## src/rtl/wb_vga_pattern_src_pkg.sv

```systemverilog
// Shared constants, FSM state type and pixel-pattern helper for the
// Wishbone VGA pattern source and its burst address generator.
package wb_vga_pattern_src_pkg;

   // Wishbone cycle type identifiers
   localparam logic [2:0] CTI_CLASSIC = 3'b000;
   localparam logic [2:0] CTI_CONST   = 3'b001;
   localparam logic [2:0] CTI_INCR    = 3'b010;
   localparam logic [2:0] CTI_END     = 3'b111;

   // Wishbone burst type identifiers
   localparam logic [1:0] BTE_LINEAR  = 2'b00;
   localparam logic [1:0] BTE_WRAP4   = 2'b01;
   localparam logic [1:0] BTE_WRAP8   = 2'b10;
   localparam logic [1:0] BTE_WRAP16  = 2'b11;

   typedef enum logic [1:0] {
      IDLE  = 2'd0,
      WAIT  = 2'd1,
      BURST = 2'd2,
      ERR   = 2'd3
   } state_t;

   // Pixel word derived from a word address.
   // pat=1: 16-bit word address replicated; pat=0: fixed colour tag plus low address byte.
   function automatic logic [31:0] pix_word(input logic [29:0] addr, input logic pat);
      logic [31:0] word;
      if (pat) begin
         word = {addr[15:0], addr[15:0]};
      end else begin
         word = {24'h072007, addr[7:0]};
      end
      return word;
   endfunction

endpackage

```

## src/rtl/wb_burst_addr_gen.sv

```systemverilog
// Combinational next-beat address for Wishbone incrementing bursts.
// Linear bursts increment the full word address; wrap-N bursts increment
// only the low log2(N) bits and keep everything above them.
module wb_burst_addr_gen
   import wb_vga_pattern_src_pkg::*;
(
   input  logic [29:0] addr,
   input  logic [1:0]  bte,
   output logic [29:0] addr_next
);

   logic [29:0] addr_inc;
   logic [3:0]  low_mask;
   logic        linear;

   assign addr_inc = addr + 30'd1;
   assign linear   = (bte == BTE_LINEAR);

   // Select which of the low four bits take the incremented value
   always_comb begin
      low_mask = 4'b1111;
      case (bte)
         BTE_LINEAR: low_mask = 4'b1111;
         BTE_WRAP4:  low_mask = 4'b0011;
         BTE_WRAP8:  low_mask = 4'b0111;
         BTE_WRAP16: low_mask = 4'b1111;
         default:    low_mask = 4'b1111;
      endcase
   end

   // Per-bit merge: wrap region bits come from the increment, the rest stay
   generate
      for (genvar gi = 0; gi < 30; gi++) begin : g_bit
         if (gi < 4) begin : g_low
            assign addr_next[gi] = low_mask[gi] ? addr_inc[gi] : addr[gi];
         end else begin : g_high
            assign addr_next[gi] = linear ? addr_inc[gi] : addr[gi];
         end
      end
   endgenerate

endmodule

```

## src/rtl/wb_vga_pattern_src.sv

```systemverilog
// Read-only Wishbone slave returning address-derived pixel words for video
// bring-up. Supports classic and incrementing bursts with programmable wait
// states, rejects writes with an error pulse and keeps saturating beat/cycle
// statistics for a debug display.
module wb_vga_pattern_src
   import wb_vga_pattern_src_pkg::*;
#(
   parameter int unsigned WAIT_FIRST = 2,
   parameter int unsigned WAIT_BEAT  = 0,
   parameter int unsigned STAT_BITS  = 16
) (
   input  logic                 clk_bus,
   input  logic                 rst,
   input  logic [7:0]           mode,
   input  logic                 wbs_cyc_i,
   input  logic                 wbs_stb_i,
   input  logic [29:0]          wbs_addr_i,
   input  logic [2:0]           wbs_cti_i,
   input  logic [1:0]           wbs_bte_i,
   input  logic [3:0]           wbs_sel_i,
   input  logic                 wbs_we_i,
   input  logic [31:0]          wbs_data_i,
   output logic [31:0]          wbs_data_o,
   output logic                 wbs_ack_o,
   output logic                 wbs_err_o,
   output logic [STAT_BITS-1:0] stat_beats,
   output logic [STAT_BITS-1:0] stat_bursts
);

   // One counter serves both the first-beat and the inter-beat wait
   localparam int unsigned CNT_MAX = (WAIT_FIRST > WAIT_BEAT) ? WAIT_FIRST : WAIT_BEAT;
   localparam int          CNT_W   = $clog2(CNT_MAX + 2);
   localparam logic [CNT_W-1:0] FIRST_LAST = CNT_W'(WAIT_FIRST - 1);
   localparam logic [CNT_W-1:0] BEAT_LAST  = CNT_W'(WAIT_BEAT);

   state_t                state_reg,  state_next;
   logic [29:0]           addr_reg,   addr_next;
   logic                  pat_reg,    pat_next;
   logic [1:0]            bte_reg,    bte_next;
   logic [CNT_W-1:0]      cnt_reg,    cnt_next;
   logic                  ack_reg,    ack_next;
   logic                  err_reg,    err_next;
   logic [31:0]           data_reg,   data_next;
   logic [STAT_BITS-1:0]  beats_reg,  beats_next;
   logic [STAT_BITS-1:0]  bursts_reg, bursts_next;

   logic        take_beat;
   logic [29:0] beat_addr;
   logic [1:0]  beat_bte;
   logic        beat_pat;
   logic [29:0] addr_inc;

   // Byte selects, write data and the non-pattern mode bits play no part in reads
   logic unused_inputs;
   assign unused_inputs = ^{wbs_sel_i, wbs_data_i, mode[6:0]};

   // A zero-wait first beat is acked straight out of IDLE using the bus
   // address; every other beat uses the latched burst address.
   assign beat_addr = (state_reg == IDLE) ? wbs_addr_i : addr_reg;
   assign beat_bte  = (state_reg == IDLE) ? wbs_bte_i  : bte_reg;
   assign beat_pat  = (state_reg == IDLE) ? mode[7]    : pat_reg;

   wb_burst_addr_gen u_addr_gen (
      .addr      (beat_addr),
      .bte       (beat_bte),
      .addr_next (addr_inc)
   );

   // Next-state, wait counting, ack generation and statistics update
   always_comb begin
      state_next  = state_reg;
      addr_next   = addr_reg;
      pat_next    = pat_reg;
      bte_next    = bte_reg;
      cnt_next    = cnt_reg;
      ack_next    = 1'b0;
      err_next    = 1'b0;
      data_next   = '0;
      beats_next  = beats_reg;
      bursts_next = bursts_reg;
      take_beat   = 1'b0;

      case (state_reg)
         IDLE: begin
            if (wbs_cyc_i && wbs_stb_i) begin
               if (wbs_we_i) begin
                  state_next = ERR;
                  err_next   = 1'b1;
               end else begin
                  addr_next = wbs_addr_i;
                  pat_next  = mode[7];
                  bte_next  = wbs_bte_i;
                  cnt_next  = '0;
                  if (WAIT_FIRST == 0) begin
                     take_beat = 1'b1;
                  end else begin
                     state_next = WAIT;
                  end
               end
            end
         end
         WAIT: begin
            if (!wbs_cyc_i) begin
               state_next = IDLE;
            end else if (cnt_reg == FIRST_LAST) begin
               take_beat = wbs_stb_i;
            end else begin
               cnt_next = cnt_reg + CNT_W'(1);
            end
         end
         BURST: begin
            // A stalled master (stb low) freezes both address and wait count
            if (!wbs_cyc_i) begin
               state_next = IDLE;
            end else if (wbs_stb_i) begin
               if (cnt_reg == BEAT_LAST) begin
                  take_beat = 1'b1;
               end else begin
                  cnt_next = cnt_reg + CNT_W'(1);
               end
            end
         end
         ERR: begin
            state_next = IDLE;
         end
         default: begin
            state_next = IDLE;
         end
      endcase

      if (take_beat) begin
         ack_next   = 1'b1;
         data_next  = pix_word(beat_addr, beat_pat);
         cnt_next   = '0;
         beats_next = (beats_reg == '1) ? beats_reg : beats_reg + STAT_BITS'(1);
         case (wbs_cti_i)
            CTI_INCR: begin
               state_next = BURST;
               addr_next  = addr_inc;
            end
            CTI_CLASSIC, CTI_CONST, CTI_END: begin
               state_next  = IDLE;
               bursts_next = (bursts_reg == '1) ? bursts_reg : bursts_reg + STAT_BITS'(1);
            end
            default: begin
               state_next  = IDLE;
               bursts_next = (bursts_reg == '1) ? bursts_reg : bursts_reg + STAT_BITS'(1);
            end
         endcase
      end
   end

   // Register all state; reset overrides any bus activity
   always_ff @(posedge clk_bus) begin
      if (rst) begin
         state_reg  <= IDLE;
         addr_reg   <= '0;
         pat_reg    <= 1'b0;
         bte_reg    <= BTE_LINEAR;
         cnt_reg    <= '0;
         ack_reg    <= 1'b0;
         err_reg    <= 1'b0;
         data_reg   <= '0;
         beats_reg  <= '0;
         bursts_reg <= '0;
      end else begin
         state_reg  <= state_next;
         addr_reg   <= addr_next;
         pat_reg    <= pat_next;
         bte_reg    <= bte_next;
         cnt_reg    <= cnt_next;
         ack_reg    <= ack_next;
         err_reg    <= err_next;
         data_reg   <= data_next;
         beats_reg  <= beats_next;
         bursts_reg <= bursts_next;
      end
   end

   assign wbs_data_o  = data_reg;
   assign wbs_ack_o   = ack_reg;
   assign wbs_err_o   = err_reg;
   assign stat_beats  = beats_reg;
   assign stat_bursts = bursts_reg;

endmodule

```

## config.mk

```make
export PLATFORM = asap7
export DESIGN_NAME = wb_vga_pattern_src
export DESIGN_NICKNAME = d
export VERILOG_FILES = /design/src/rtl/wb_vga_pattern_src_pkg.sv /design/src/rtl/wb_burst_addr_gen.sv /design/src/rtl/wb_vga_pattern_src.sv
export SDC_FILE = /design/constraint.sdc
export NUM_CORES = 1
export LEC_CHECK = 0
export BUFFER_PORTS_ARGS = -buffer_cell BUFx4_ASAP7_75t_R
export CORE_MARGIN = 1.2
export CORE_UTILIZATION = 40
export CORNER = BC
export CTS_BUF_LIST = BUFx16f_ASAP7_75t_R
export DETAILED_ROUTE_END_ITERATION = 7
export HOLD_SLACK_MARGIN = 15.0
export PLACE_DENSITY = 0.69
export SLEW_MARGIN = 40
export SYNTH_ARGS = -nofsm -noshare
export SYNTH_HDL_FRONTEND = slang
export SYNTH_SLANG_ARGS = --single-unit
export TNS_END_PERCENT = 20
```

## constraint.sdc

```tcl
# times in ps, capacitances in fF
create_clock -name clk_bus -period 560 [get_ports clk_bus]
set_input_delay 112 -clock clk_bus [delete_from_list [all_inputs] [get_ports clk_bus]]
set_output_delay 112 -clock clk_bus [all_outputs]
set_load 10 [all_outputs]
```

# --- After elaboration in Yosys (flattened, before gate mapping) ---
# Index checks and enable logic that the tools add are counted.
totals:
  regBits: 103
  inputBits: 84
  output_inout_bits: 66
  word_cells: 120
op_classes:
  addsub: 4
  eq_ne: 19
  mux: 62
  n_bitwise: 8
  reduce_logical: 16
op_table:
  columns: ["operator", "n"]
  rows:
  - ["$mux 30", 6]
  - ["$mux 1", 38]
  - ["$add 16x1->16 const B", 2]
  - ["$eq 16x16->1 const B", 2]
  - ["$add 30x1->30 const B", 1]
  - ["$mux 27", 1]
  - ["$mux 2", 13]
  - ["$ne 2x2->1 const B", 6]
  - ["$pmux 2 s3", 2]
  - ["$pmux 4 s3", 1]
  - ["$eq 2x2->1 const B", 4]
  - ["$not 1->1", 8]
  - ["$reduce_and 8->1", 1]
  - ["$reduce_or 2->1", 4]
  - ["$eq 2x1->1 const B", 3]
  - ["$logic_not 2->1", 3]
  - ["$ne 3x2->1 const B", 2]
  - ["$reduce_and 3->1", 2]
  - ["$reduce_or 3->1", 2]
  - ["$reduce_and 2->1", 2]
  - ["$eq 3x2->1 const B", 1]
  - ["$reduce_bool 3->1", 1]
  - ["$add 2x1->2 const B", 1]
  - ["$ne 2x1->1 const B", 1]
  - ["2 further kinds", 2]

# --- Depth between registers and ports, before layout ---
logic_depth:
  ltp_word: 8
  ltp_mapped: 10
  ltp_nobuf: 7

# --- Cells and area by module ---
# A second synthesis with hierarchy kept.
unflattened:
  hier_cells: 654
  hier_area_um2: 79.738
by_module_without_submodules:
  columns: ["mod", "n_inst", "cells_per_inst", "area_per_inst_um2", "seq_area_each_um2"]
  rows:
  - ["wb_vga_pattern_src", 1, 573, 69.620, 27.702]
  - ["wb_burst_addr_gen", 1, 81, 10.119, 0.000]

# --- Worst setup path before layout ---
# No wires, ideal clock.
synth_timing:
  path_type: "input port to flip-flop"
  startpoint: "input port wbs_stb_i"
  endpoint: "register beats_reg[14], in the netlist stat_beats[14]"
  setup_ps: 14.9
  arrival_ps: 277.7
  required_ps: 545.1
  path_slack_ps: 267.4
  stages: 8
  n_path_buf: 1
  cell_sequence: "AND3x1 -> INVx1 -> AO221x1 -> BUFx6f -> OR3x2 -> OR5x1 -> XNOR2x1 -> AND2x4"
synth_between:
  elab_chain_len: 4
  elab_cells_between_ends: 6
  cone_classes: "mux (5); reduce/logical (1)"
synth_rtl:
  columns: ["element", "line", "text"]
  rows:
  - ["start: declaration", "wb_vga_pattern_src.sv:16", "input logic wbs_stb_i,"]
  - ["$mux 1 (on tied branches)", "wb_vga_pattern_src.sv:115, wb_vga_pattern_src.sv:105", null]
  - ["$mux 1 (on tied branches)", "wb_vga_pattern_src.sv:113, wb_vga_pattern_src.sv:103", null]
  - ["$pmux 1 s2 *", "wb_vga_pattern_src.sv:83", "case (state_reg)"]
  - ["$reduce_and 2->1 (no source line) *", null, null]
  - ["end signal: assignment", "wb_vga_pattern_src.sv:175", "beats_reg <= beats_next;"]
  - ["end: declaration", "wb_vga_pattern_src.sv:44", "logic [STAT_BITS-1:0] beats_reg, beats_next;"]
# Mark *: on every way between the ends. The rest lies on a longest branch, timed or not.
# A chain may end at the register's enable or synchronous reset.

# --- Final worst setup path ---
layout_timing:
  startpoint: "register state_reg[1]"
  endpoint: "register addr_reg[15]"
layout_between:
  elab_chain_len: 6
  elab_cells_between_ends: 12
  cone_classes: "add/sub (1); eq/ne (2); mux (7); reduce/logical (2)"
layout_rtl:
  columns: ["element", "line", "text"]
  rows:
  - ["start: declaration", "wb_vga_pattern_src.sv:36", "state_t state_reg, state_next;"]
  - ["start signal: assignment", "wb_vga_pattern_src.sv:167", "state_reg <= state_next;"]
  - ["$logic_not 2->1", "wb_vga_pattern_src.sv:59, wb_vga_pattern_src.sv:60, wb_vga_pattern_src.sv:83", null]
  - ["$mux 30 or $mux 2 (tied branches)", "wb_vga_pattern_src.sv:59, wb_vga_pattern_src.sv:60", null]
  - ["$add 30x1->30 or $logic_not 2->1 (tied branches)", "wb_burst_addr_gen.sv:16, wb_burst_addr_gen.sv:17", null]
  - ["$mux 1", "wb_burst_addr_gen.sv:37", "assign addr_next[gi] = linear ? addr_inc[gi] : addr[gi];"]
  - ["$mux 30", "wb_vga_pattern_src.sv:136", "case (wbs_cti_i)"]
  - ["$mux 30 *", "wb_vga_pattern_src.sv:131", "if (take_beat) begin"]
  - ["end signal: assignment", "wb_vga_pattern_src.sv:168", "addr_reg <= addr_next;"]
  - ["end: declaration", "wb_vga_pattern_src.sv:37", "logic [29:0] addr_reg, addr_next;"]
# Marks and branches as above.

==> impl_metrics.yaml <==
logic_synthesis:
  synth.most_common_cell: "INVx1"
  syn-cell-area_um2: 63.2
  ys_top_cells_by_area: "DFFHQNx1 (37%), AND3x1 (7.2%), INVx1 (6.2%)"
  synth_area_leader_cell: "DFFHQNx1"
  syn_inst: 524
  syn-num-nets: 608
  yosysWarnings: 1
  synthArstFlopShare_pct: 0
  synth_ff_type: "DFFHQNx1"
  seq_area_frac_synth_pct: 37.4
  synth_top_area_share_pct: 37.4
  synth.distinct_cells: 36
  syn_area_per_cell_um2: 0.121
  synth_common_cells: "INVx1 (89), DFFHQNx1 (81), AND3x1 (52)"
  synth.ff_latch_count: 81
place:
  port_buffers: 92
  dp_hpwl_um: 937
  dp_slack_ps: 205
  gp_congestion: 0.520
sta:
  max_freq_mhz: 2770
  finalSetupViolCount: 0
  hold_ws_ps: 37.1
  tns_ps: 0
  fin_crit_sh_pct: 64.4
  relSlewSlack_pct: 55.1
  slew_violations: 0
  rsz0062_at_grt: "no"
  fin_skew_ps: 3.28
  worst_slack_ps: 199
  min_period_ps: 361
  worst_pin_slew_ps: 144
  final-hold-violation-count: 0
route:
  wl_per_cell_um: 1.88
  drt_iter0_drc: 96
  remaining_drc_errors: 0
  viasPerCell: 6.68
  drt_wl_total_mm: 1.30
  dr.pass1.iters: 4
  vias: 4614
  ant_nets: 0
clock_tree:
  cts_made_buffers: 9
  postCtsHoldBufs: 0
  cts_tree: "built"
  worstSkewPairLatency_ps: 38
  post-cts-setup-buffers: 0
  clock-root-buffer: "BUFx16f"
  cts_resized: 0
  clock-sinks: 81
  clockBufferDepth: 2
  h-tree-depth: 3
  path_clk_slew_ps: 9
global_routing:
  grt_use_m3_pct: 13.7
  grt.total_usage_pct: 7.14
  gr-total-overflow: 0
  grt_use_m4_pct: 2.96
  m2_usage_pct: 15.8
  grt_max_degree: 34
  grt_pass1_wl_mm: 2.10
  grt_pass1_vias: 4409
  grt_busiest_layer: "M2"
min_path:
  min_path_type: "reg2reg"
  hold_depth: 1
  hold_path_startpoint: "stat_bursts[15]$_SDFFE_PP0P_"
critical_path:
  cp_max_fo: 33
  crit_slowest_cell: "DFFHQNx1"
  reg2reg_depth: 7
  path_buf_inv: 0
  path_cells: "NAND2x2, AO21x2, OAI21x1, OR4x1, OR4x1, XOR2x2, AOI211x1"
  cp.depth: 7
  slowest_delay_ps: 88
  cp_top_family: "simple AND/OR/NAND/NOR gates"
  cp-start-kind: "flop"
  worstSetupStartpoint: "state_reg[1]$_SDFFE_PP0P_"
  crit_top_cell: "OR4x1"
  path_class: "reg2reg"
  cp-end-kind: "flop"
  cp.arrival_ps: 392
  rr_startpoint: "state_reg[1]$_SDFFE_PP0P_"
  crit_required_ps: 592
finish:
  area_growth_pct: 20.5
  largest_reg_flops: 24
  register_area_um2: 23.6
  drive_above_1_share_pct: 32.3
  nNetsFinal: 680
  utilization_pct: 50.2
  multi_input_area_um2: 32.8
  fillers: 817
  antennaDiodeCount: 0
pwr:
  finalPower_mw: 0.616
  switching_share_pct: 27.7
  clock_power_share_pct: 42.5
  power_frac_comb_pct: 18.9
  power-per-cell-area_nw_per_um2: 8090
  p_leak_nw: 50.2
  switchingPower_mw: 0.170
  internal_power_mw: 0.445
  peakVddDrop_uv: 2560
  seq_power_share_pct: 38.5
die:
  core-area_um2: 152
  start_util_pct: 41.7
  fp.dieH_um: 15.0
  fp-row-count: 45
  dieArea_um2: 224
  die_x_um: 15.0
  pin_count: 150
status:
  status: "finished clean"
run:
  maxCapViolCount: 0
-- final cells by class --
class	instances	area share, %
Inverter	89	5.11
Multi-Input combinational cell	321	43.1
Clock inverter	6	0.517
Clock buffer	10	4.21
Tap cell	90	3.45
Sequential cell	81	31.0
Timing Repair Buffer	94	12.6
-- cells in the final DEF, fill, tap and decap left out, drive strengths merged --
cell / synthesis / final
OR3: 24 / 24
NOR3: 2 / 2
OA21: 20 / 20
INV: 89 / 95
AO221: 6 / 6
AND5: 2 / 2
AOI211: 5 / 5
AND2: 20 / 20
DFFHQN: 81 / 81
XNOR2: 14 / 14
NAND2: 35 / 35
OR2: 10 / 10
AOI21: 12 / 12
AOI22: 1 / 1
AO21: 33 / 33
OR5: 6 / 6
BUF: 33 / 104
AND3: 52 / 52
AO32: 3 / 3
OR4: 14 / 14
NOR2: 25 / 25
AND4: 8 / 8
OAI21: 8 / 8
AO22: 4 / 4
OA211: 12 / 12
XOR2: 5 / 5
-- worst register-to-register path: cells and delay by family (launching register included) --
kind	cells	stage delay, ps
and+or+nand+nor	3	163
DFF	1	88
AOI/OAI and AO/OA	3	79
xor gates and xnor gates	1	26
-- through the flow --
| step | std cells | cell area (µm²) |
|---|---|---|
| finish | 691 | 76.1 |
| CTS | 691 | 76.1 |
| global placement | 675 | 72.5 |
| global route | 691 | 76.1 |
| floorplan | 524 | 63.2 |
| detailed placement | 675 | 72.5 |
-- per-layer routing --
layer / vias to the layer above / wire, µm
M1: 1884 / -
M2: 2435 / 519
M3: 248 / 614
M4: 47 / 119
M5: 0 / 47
M6: 0 / 0
M7: - / 0
-- path summary, 6_finish.rpt --
path	endpoint	slack, ps
worst max register to register	addr_reg[15]$_SDFF_PP0_	199
worst min-delay path	stat_bursts[14]$_SDFFE_PP0P_	37
worst min register to register	stat_bursts[14]$_SDFFE_PP0P_	37
worst max-delay path	addr_reg[15]$_SDFF_PP0_	199
-- power by group through the flow --
stage	logic (mW)	registers (mW)	clock network [mW]
3_5_place_dp	0.116	0.243	0
4_1_cts	0.116	0.237	0.265
6_report	0.116	0.237	0.262
5_1_grt	0.121	0.237	0.271
2_1_floorplan	0.106	0.238	0
3_3_place_gp	0.115	0.243	0
-- logic make-up (layout without fill, tap and decap cells) --
family / count (synthesis) / in the layout / synth area share, %
compound gates: 104 / 104 / 18.1
xor+xnor: 19 / 19 / 4.87
flops: 81 / 81 / 37.4
buf+inv: 122 / 199 / 10.6
simple gates: 198 / 198 / 29.0
No activity file was read; power rests on OpenSTA's default activity.
